File: config.mk
export PLATFORM = asap7
export DESIGN_NAME = sim_uart_tx_slave
export DESIGN_NICKNAME = d
export VERILOG_FILES = /design/src/rtl/sim_bus_pkg.sv /design/src/rtl/sim_sync_fifo.sv /design/src/rtl/sim_uart_tx_slave.sv
export SDC_FILE = /design/constraint.sdc
export NUM_CORES = 1
export LEC_CHECK = 0
export ABC_CLOCK_PERIOD_IN_PS = 370
export BUFFER_PORTS_ARGS = -buffer_cell BUFx2_ASAP7_75t_R
export CAP_MARGIN = 25
export CORE_ASPECT_RATIO = 1.4
export CORE_MARGIN = 1
export CORE_UTILIZATION = 50
export CORNER = TC
export CTS_CLUSTER_DIAMETER = 15
export CTS_CLUSTER_SIZE = 25
export DETAILED_ROUTE_END_ITERATION = 10
export PLACE_DENSITY = 0.81
export SLEW_MARGIN = 20
export SYNTH_ARGS = -nofsm -noshare
export SYNTH_HDL_FRONTEND = slang
export SYNTH_SLANG_ARGS = --single-unit
File: constraint.sdc
# times in ps, capacitances in fF
create_clock -name clk_i -period 370 [get_ports clk_i]
set_input_delay 37 -clock clk_i [delete_from_list [all_inputs] [get_ports clk_i]]
set_output_delay 37 -clock clk_i [all_outputs]
set_load 0.5 [all_outputs]
File: src/rtl/sim_bus_pkg.sv
// Shared definitions for the simulation debug-bus slaves: register offsets,
// response codes, UART serializer state encoding and STATUS word layout.
package sim_bus_pkg;

  localparam logic [3:0] TXDATA = 4'h0;
  localparam logic [3:0] STATUS = 4'h4;

  localparam logic [1:0] RESP_OKAY   = 2'b00;
  localparam logic [1:0] RESP_SLVERR = 2'b10;

  typedef enum logic [1:0] {
    IDLE  = 2'd0,
    START = 2'd1,
    DATA  = 2'd2,
    STOP  = 2'd3
  } uart_state_e;

  localparam int STAT_BUSY      = 0;
  localparam int STAT_FULL      = 1;
  localparam int STAT_EMPTY     = 2;
  localparam int STAT_COUNT_LSB = 8;

  // The debug bus presents register words with reversed byte order.
  function automatic logic [31:0] byte_swap32(input logic [31:0] w);
    return {w[7:0], w[15:8], w[23:16], w[31:24]};
  endfunction

endpackage

File: src/rtl/sim_sync_fifo.sv
// Single-clock circular FIFO with one extra pointer bit to tell full from empty.
// Read data is the head entry (first-word fall-through).
module sim_sync_fifo #(
  parameter int WIDTH = 8,
  parameter int DEPTH = 16
) (
  input  logic                     clk_i,
  input  logic                     rst_i,
  input  logic                     push_i,
  input  logic [WIDTH-1:0]         wdata_i,
  input  logic                     pop_i,
  output logic [WIDTH-1:0]         rdata_o,
  output logic                     full_o,
  output logic                     empty_o,
  output logic [$clog2(DEPTH):0]   count_o
);

  localparam int AW = $clog2(DEPTH);

  logic [WIDTH-1:0] mem_q [DEPTH];
  logic [AW:0]      wr_ptr_q, wr_ptr_d;
  logic [AW:0]      rd_ptr_q, rd_ptr_d;
  logic             do_push, do_pop;

  assign full_o  = (wr_ptr_q[AW] != rd_ptr_q[AW]) &&
                   (wr_ptr_q[AW-1:0] == rd_ptr_q[AW-1:0]);
  assign empty_o = (wr_ptr_q == rd_ptr_q);
  assign count_o = wr_ptr_q - rd_ptr_q;
  assign rdata_o = mem_q[rd_ptr_q[AW-1:0]];

  always_comb begin
    do_push  = push_i & ~full_o;
    do_pop   = pop_i & ~empty_o;
    wr_ptr_d = wr_ptr_q;
    rd_ptr_d = rd_ptr_q;
    if (do_push) wr_ptr_d = wr_ptr_q + (AW+1)'(1);
    if (do_pop)  rd_ptr_d = rd_ptr_q + (AW+1)'(1);
  end

  always_ff @(posedge clk_i) begin
    if (rst_i) begin
      wr_ptr_q <= '0;
      rd_ptr_q <= '0;
    end else begin
      wr_ptr_q <= wr_ptr_d;
      rd_ptr_q <= rd_ptr_d;
    end
  end

  always_ff @(posedge clk_i) begin
    if (do_push) mem_q[wr_ptr_q[AW-1:0]] <= wdata_i;
  end

endmodule

File: src/rtl/sim_uart_tx_slave.sv
// Debug-bus UART transmit slave: TXDATA writes queue characters, STATUS reads
// report progress, uart_all_done flags that the line has drained.
// Define SIM_UART_PRINT_EN to also echo each popped character to the console.
module sim_uart_tx_slave
  import sim_bus_pkg::*;
#(
  parameter int          CLKS_PER_BIT        = 4,
  parameter int          FIFO_DEPTH          = 16,
  parameter logic [27:0] BASE_ADDR_HI        = 28'he000_ffe,
  parameter bit          ASSUMED_TRANSACTION = 1'b0
) (
  input  logic        clk_i,
  input  logic        rst_i,
  input  logic [4:0]  bus_burstcount,
  input  logic [31:0] bus_writedata,
  input  logic [31:0] bus_address,
  input  logic        bus_write,
  input  logic        bus_read,
  input  logic [3:0]  bus_byteenable,
  output logic        s_waitrequest,
  output logic [31:0] s_readdata,
  output logic        s_readdatavalid,
  output logic        s_writeresponsevalid,
  output logic [1:0]  s_response,
  output logic        uart_tx_o,
  output logic        uart_all_done
);

  localparam int                AW       = $clog2(FIFO_DEPTH);
  localparam int                CNT_W    = $clog2(CLKS_PER_BIT);
  localparam logic [CNT_W-1:0]  CNT_LAST = CNT_W'(CLKS_PER_BIT - 1);

  logic [3:0]  offset;
  logic        sel, wr_acc, rd_acc, burst_err, req_err, push;
  logic        fifo_full, fifo_empty, pop;
  logic [7:0]  fifo_rdata;
  logic [AW:0] fifo_count;
  logic [31:0] status_w;
  logic        unused_bits;

  logic        rdv_q, rdv_d, wrv_q, wrv_d;
  logic [1:0]  resp_q, resp_d;
  logic [31:0] rdata_q, rdata_d;

  uart_state_e      state_q, state_d;
  logic [CNT_W-1:0] cnt_q, cnt_d;
  logic [2:0]       bit_q, bit_d;
  logic [7:0]       shift_q, shift_d;
  logic             tx_q, tx_d;
  logic             done_q, done_d;
  logic             bit_done;

  assign unused_bits = ^{bus_writedata[23:0], bus_byteenable[2:0]};

  // Bus decode and accept
  assign offset        = bus_address[3:0];
  assign sel           = ASSUMED_TRANSACTION || (bus_address[31:4] == BASE_ADDR_HI);
  assign s_waitrequest = sel & bus_write & (offset == TXDATA) & fifo_full;
  assign wr_acc        = sel & bus_write & ~s_waitrequest;
  assign rd_acc        = sel & bus_read & ~bus_write;
  assign burst_err     = (bus_burstcount != 5'd1);
  assign req_err       = burst_err | (bus_read & bus_write);
  assign push          = wr_acc & (offset == TXDATA) & bus_byteenable[3] & ~burst_err;

  sim_sync_fifo #(
    .WIDTH (8),
    .DEPTH (FIFO_DEPTH)
  ) u_fifo (
    .clk_i   (clk_i),
    .rst_i   (rst_i),
    .push_i  (push),
    .wdata_i (bus_writedata[31:24]),
    .pop_i   (pop),
    .rdata_o (fifo_rdata),
    .full_o  (fifo_full),
    .empty_o (fifo_empty),
    .count_o (fifo_count)
  );

  always_comb begin
    status_w                            = '0;
    status_w[STAT_BUSY]                 = (state_q != IDLE);
    status_w[STAT_FULL]                 = fifo_full;
    status_w[STAT_EMPTY]                = fifo_empty;
    status_w[STAT_COUNT_LSB +: 8]       = 8'(fifo_count);
  end

  always_comb begin
    wrv_d   = wr_acc;
    rdv_d   = rd_acc;
    resp_d  = ((wr_acc | rd_acc) & req_err) ? RESP_SLVERR : RESP_OKAY;
    rdata_d = rdata_q;
    if (rd_acc) rdata_d = (offset == STATUS) ? byte_swap32(status_w) : '0;
  end

  // Response stage: one cycle after accept
  always_ff @(posedge clk_i) begin
    if (rst_i) begin
      rdv_q   <= 1'b0;
      wrv_q   <= 1'b0;
      resp_q  <= RESP_OKAY;
      rdata_q <= '0;
    end else begin
      rdv_q   <= rdv_d;
      wrv_q   <= wrv_d;
      resp_q  <= resp_d;
      rdata_q <= rdata_d;
    end
  end

  assign bit_done = (cnt_q == CNT_LAST);

  always_ff @(posedge clk_i) begin
    if (rst_i) state_q <= IDLE;
    else       state_q <= state_d;
  end

  always_comb begin
    state_d = state_q;
    case (state_q)
      IDLE:    if (!fifo_empty) state_d = START;
      START:   if (bit_done) state_d = DATA;
      DATA:    if (bit_done && bit_q == 3'd7) state_d = STOP;
      STOP:    if (bit_done) state_d = IDLE;
      default: state_d = IDLE;
    endcase
  end

  always_comb begin
    pop     = 1'b0;
    tx_d    = 1'b1;
    cnt_d   = bit_done ? '0 : cnt_q + CNT_W'(1);
    bit_d   = bit_q;
    shift_d = shift_q;
    done_d  = fifo_empty & (state_q == IDLE);
    case (state_q)
      IDLE: begin
        cnt_d = '0;
        bit_d = '0;
        if (!fifo_empty) begin
          pop     = 1'b1;
          shift_d = fifo_rdata;
        end
      end
      START: tx_d = 1'b0;
      DATA: begin
        tx_d = shift_q[0];
        if (bit_done) begin
          shift_d = shift_q >> 1;
          bit_d   = bit_q + 3'd1;
        end
      end
      default: tx_d = 1'b1;
    endcase
  end

  // Line stage: serial output and drain flag are registered
  always_ff @(posedge clk_i) begin
    if (rst_i) begin
      cnt_q  <= '0;
      bit_q  <= '0;
      tx_q   <= 1'b1;
      done_q <= 1'b1;
    end else begin
      cnt_q  <= cnt_d;
      bit_q  <= bit_d;
      tx_q   <= tx_d;
      done_q <= done_d;
    end
  end

  always_ff @(posedge clk_i) begin
    shift_q <= shift_d;
  end

`ifdef SIM_UART_PRINT_EN
  always @(posedge clk_i) begin
    if (!rst_i && pop) begin
      $write("%c", fifo_rdata);
    end
  end
`else
  // Characters are observable only on uart_tx_o in this build.
`endif

  assign s_readdata           = rdata_q;
  assign s_readdatavalid      = rdv_q;
  assign s_writeresponsevalid = wrv_q;
  assign s_response           = resp_q;
  assign uart_tx_o            = tx_q;
  assign uart_all_done        = done_q;

endmodule

==> results.py <==
metrics = {
    "sta": {
        "tns_ps": 0,
        "tightest_slew_ps": 170,
        "finalSetupViolations": 0,
        "finalHoldViolations": 0,
        "drv_slew": 0,
        "relSlewSlack": 0.470,
        "max_freq_ghz": 2.78,
        "finalClockSkew_ps": 7.06,
        "fin_crit_sh": 0.973,
        "rsz0062_at_grt": "false",
        "whs_ps": 3.35,
        "min_period_ps": 360,
    },
    "synth": {
        "netlist.area_leader.share": 0.392,
        "synth_area_leaders": "DFFHQNx1, NAND2x1, OA21x2, OA211x2, BUFx2",
        "ys_seq_area_frac": 0.392,
        "ys_ff_latch": 170,
        "synth_warnings": 1,
        "yosysUniqueCellTypes": 32,
        "synth_area_sq_um": 126,
        "synth_cells": 983,
        "avgSynthCellArea_sq_um": 0.129,
        "yosys.area.top_type": "DFFHQNx1",
    },
    "worst_setup_path": {
        "crit_type": "flip-flop to flip-flop",
        "reg2reg_to": "u_fifo.mem_q[11][2]$_DFFE_PP_",
        "worst_setup_path_end_kind": "flip-flop",
        "critPathArrivalTime_ps": 431,
        "critPathRequiredTime_ps": 441,
        "r2r-start": "u_fifo.rd_ptr_q[0]$_SDFFE_PP0P_",
        "startpoint": "u_fifo.rd_ptr_q[0]$_SDFFE_PP0P_",
        "r2r_setup_slack_ps": 10,
        "worst_r2r_path_depth": 8,
        "cp-start-kind": "flip-flop",
        "crit_fanout": 16,
    },
    "floorplanning": {
        "ios": 116,
        "dieArea_sq_um": 321,
        "die_x_um": 15.4,
        "start_util": 0.507,
        "die_y_um": 20.8,
        "core_sq_um": 249,
        "rows": 69,
    },
    "global_route": {
        "overflow": 0,
        "grt_max_degree": 35,
        "grt_pass1_vias": 7704,
        "grt_first_pass_wirelength_um": 3570,
        "grt_util_all_layers": 0.0851,
    },
    "route": {
        "drc": 0,
        "avgViaCountPerCell": 6.94,
        "wirelength_um": 2230,
        "firstDrtPassIters": 4,
        "num_vias": 8200,
        "drt.antenna.violating_nets": 0,
        "drt_iter0_drc": 125,
        "avgRoutedWirePerCell_um": 1.89,
    },
    "place": {
        "port_buffers": 63,
        "place.gp.congestion": 0.550,
        "dpl.hpwl_um": 1560,
    },
    "clock_tree": {
        "clkTransAtPathRegs_ps": 17,
        "clockBufferDepth": 2,
        "cts_tree": "done",
        "numClockSinks": 170,
        "cts_root_buffer": "BUFx4",
        "insertion_delay_ps": 87,
        "cts_buffers": 17,
        "htreeDepth": 4,
    },
    "status": {
        "status": "complete, no violations",
    },
    "layout": {
        "syn2layout_area_growth_pct": 6.84,
        "layout-drive-gt1-share": 0.377,
        "fill_cells": 1241,
        "final_nets": 1110,
        "antenna_cells": 0,
    },
    "hold_path": {
        "hp-class": "primary input to flip-flop",
        "holdCritStartpoint": "bus_writedata[24]",
        "whs_endpoint": "u_fifo.mem_q[1][0]$_DFFE_PP_",
        "hold_path_depth": 2,
    },
    "power": {
        "p_leak_nw": 141,
        "power.density_mw_per_mm2": 10600,
        "ir_drop_v": 0.00450,
    },
    "job": {
        "drv_cap": 0,
    },
}
==> cell usage after synthesis (all sizes together) <==
master / instances
AOI21: 16
AND4: 6
DFFHQN: 170
AND5: 1
AOI211: 1
OR4: 35
OAI22: 7
AO32: 1
AO21: 11
AND2: 12
INV: 105
OR3: 16
MAJ: 2
XOR2: 8
OR2: 5
TIELO: 1
OA33: 14
XNOR2: 9
OA211: 68
OA21: 132
NAND2: 221
NOR2: 11
AND3: 10
OR5: 9
BUF: 105
OAI21: 5
FA: 2
==> state kept, by name, indices dropped and copies added (netlist names), named ones only <==
signal                cells
u_fifo.rd_ptr_q           5
s_response                1
u_fifo.mem_q            128
shift_q                   8
uart_all_done             1
s_readdatavalid           1
uart_tx_o                 1
state_q                   2
u_fifo.wr_ptr_q           5
s_writeresponsevalid      1
s_readdata                8
cnt_q                     2
bit_q                     3
==> final cells by class <==
| class | count | area (sq um) | area share |
|---|---|---|---|
| Tap cell | 138 | 4.02 | 0.0298 |
| Timing Repair Buffer | 110 | 8.86 | 0.0656 |
| Clock buffer | 22 | 4.55 | 0.0337 |
| Inverter | 105 | 4.59 | 0.0340 |
| Multi-Input combinational cell | 602 | 61.0 | 0.452 |
| Clock inverter | 10 | 1.33 | 0.00982 |
| Tie cell | 25 | 1.09 | 0.00810 |
| Sequential cell | 170 | 49.6 | 0.367 |
==> power breakdown <==
part | internal [mW] | switching (mW) | total [mW]
Sequential | 0.589 | 0.0186 | 0.608
Combinational | 0.182 | 0.162 | 0.344
Clock | 0.269 | 0.215 | 0.485
Total | 1.04 | 0.396 | 1.44
==> layer usage <==
metal / track usage / wire [um]
M2: 0.174 / 785
M3: 0.192 / 1220
M4: 0.0170 / 136
M5: 0.0264 / 84
M6: 0 / 0
M7: 0 / 0
==> worst max path at each step <==
| stage | to | slack, ps | cells after the start |
|---|---|---|---|
| after global placement | u_fifo.mem_q[11][5]$_DFFE_PP_ | -4 | 8 |
| after CTS | u_fifo.mem_q[11][4]$_DFFE_PP_ | 5 | 8 |
| after floorplan | u_fifo.mem_q[0][5]$_DFFE_PP_ | 23 | 9 |
| final | u_fifo.mem_q[11][2]$_DFFE_PP_ | 10 | 8 |
| after detailed placement | u_fifo.mem_q[11][4]$_DFFE_PP_ | -6 | 8 |
| after global routing | u_fifo.mem_q[3][3]$_DFFE_PP_ | 3 | 8 |
==> cells in the final DEF (no fill, tap or decap), types with 2 or more instances in the layout <==
cell type	netlist	routed
INVx1	105	105
TIELOx1	1	25
AND2x2	12	12
XOR2x2	8	8
BUFx24	0	2
OR2x2	5	5
BUFx6f	22	5
BUFx3	2	30
INVx3	0	5
OAI21x1	5	5
NOR2x1	11	11
BUFx2	70	75
XNOR2x2	8	8
INVx5	0	2
OA21x2	132	132
AND3x1	10	10
MAJx2	2	2
NAND2x1	221	221
DFFHQNx1	170	168
AOI21x1	16	16
BUFx10	0	16
OR3x1	16	16
OA33x2	14	14
OAI22x1	7	7
AND4x1	6	6
CKINVDCx5p33	0	2
BUFx4f	1	3
OR4x1	35	34
FAx1	2	2
OA211x2	68	68
AO21x1	11	11
OR5x1	9	9
==> stage by stage <==
step | area [sq um] | total power, mW | utilization | setup WS, ps | cells
floorplan | 127 | 0.925 | - | 23.1 | 1007
global placement | 128 | 0.964 | 0.514 | -3.68 | 1138
detailed placement | 128 | 0.967 | 0.514 | -5.99 | 1138
CTS | 135 | 1.44 | 0.541 | 5.20 | 1182
global route | 135 | 1.47 | 0.541 | 2.79 | 1182
finish | 135 | 1.44 | 0.541 | 10.1 | 1182
==> critical path, stage by stage (launching register included) <==
cell      delay (ps)
DFFHQNx1          61
XNOR2x2           43
AND5x1            28
OR4x2             56
BUFx3             32
OR4x1             43
BUFx4f            31
NAND2x1           19
OA21x2            23
==> cells by family after synthesis <==
group | count (synthesis) | share of synthesized area
simple gates | 326 | 0.233
flops | 170 | 0.392
compound gates | 255 | 0.223
fa+ha+maj | 4 | 0.00531
buf+inv | 210 | 0.125
xor+xnor | 17 | 0.0217
other cells | 1 | 0.000346
==> what timing repair did <==
| action | 4_1_cts | 5_1_grt |
|---|---|---|
| endpoints found under the setup margin | 36 | 11 |
| hold buffers | 11 | 0 |
| hold endpoints to repair | 56 | 0 |
| setup buffers | 1 | 0 |
| gates resized for setup | 1 | 2 |
Note: power is estimated with default switching activity, not from simulation.
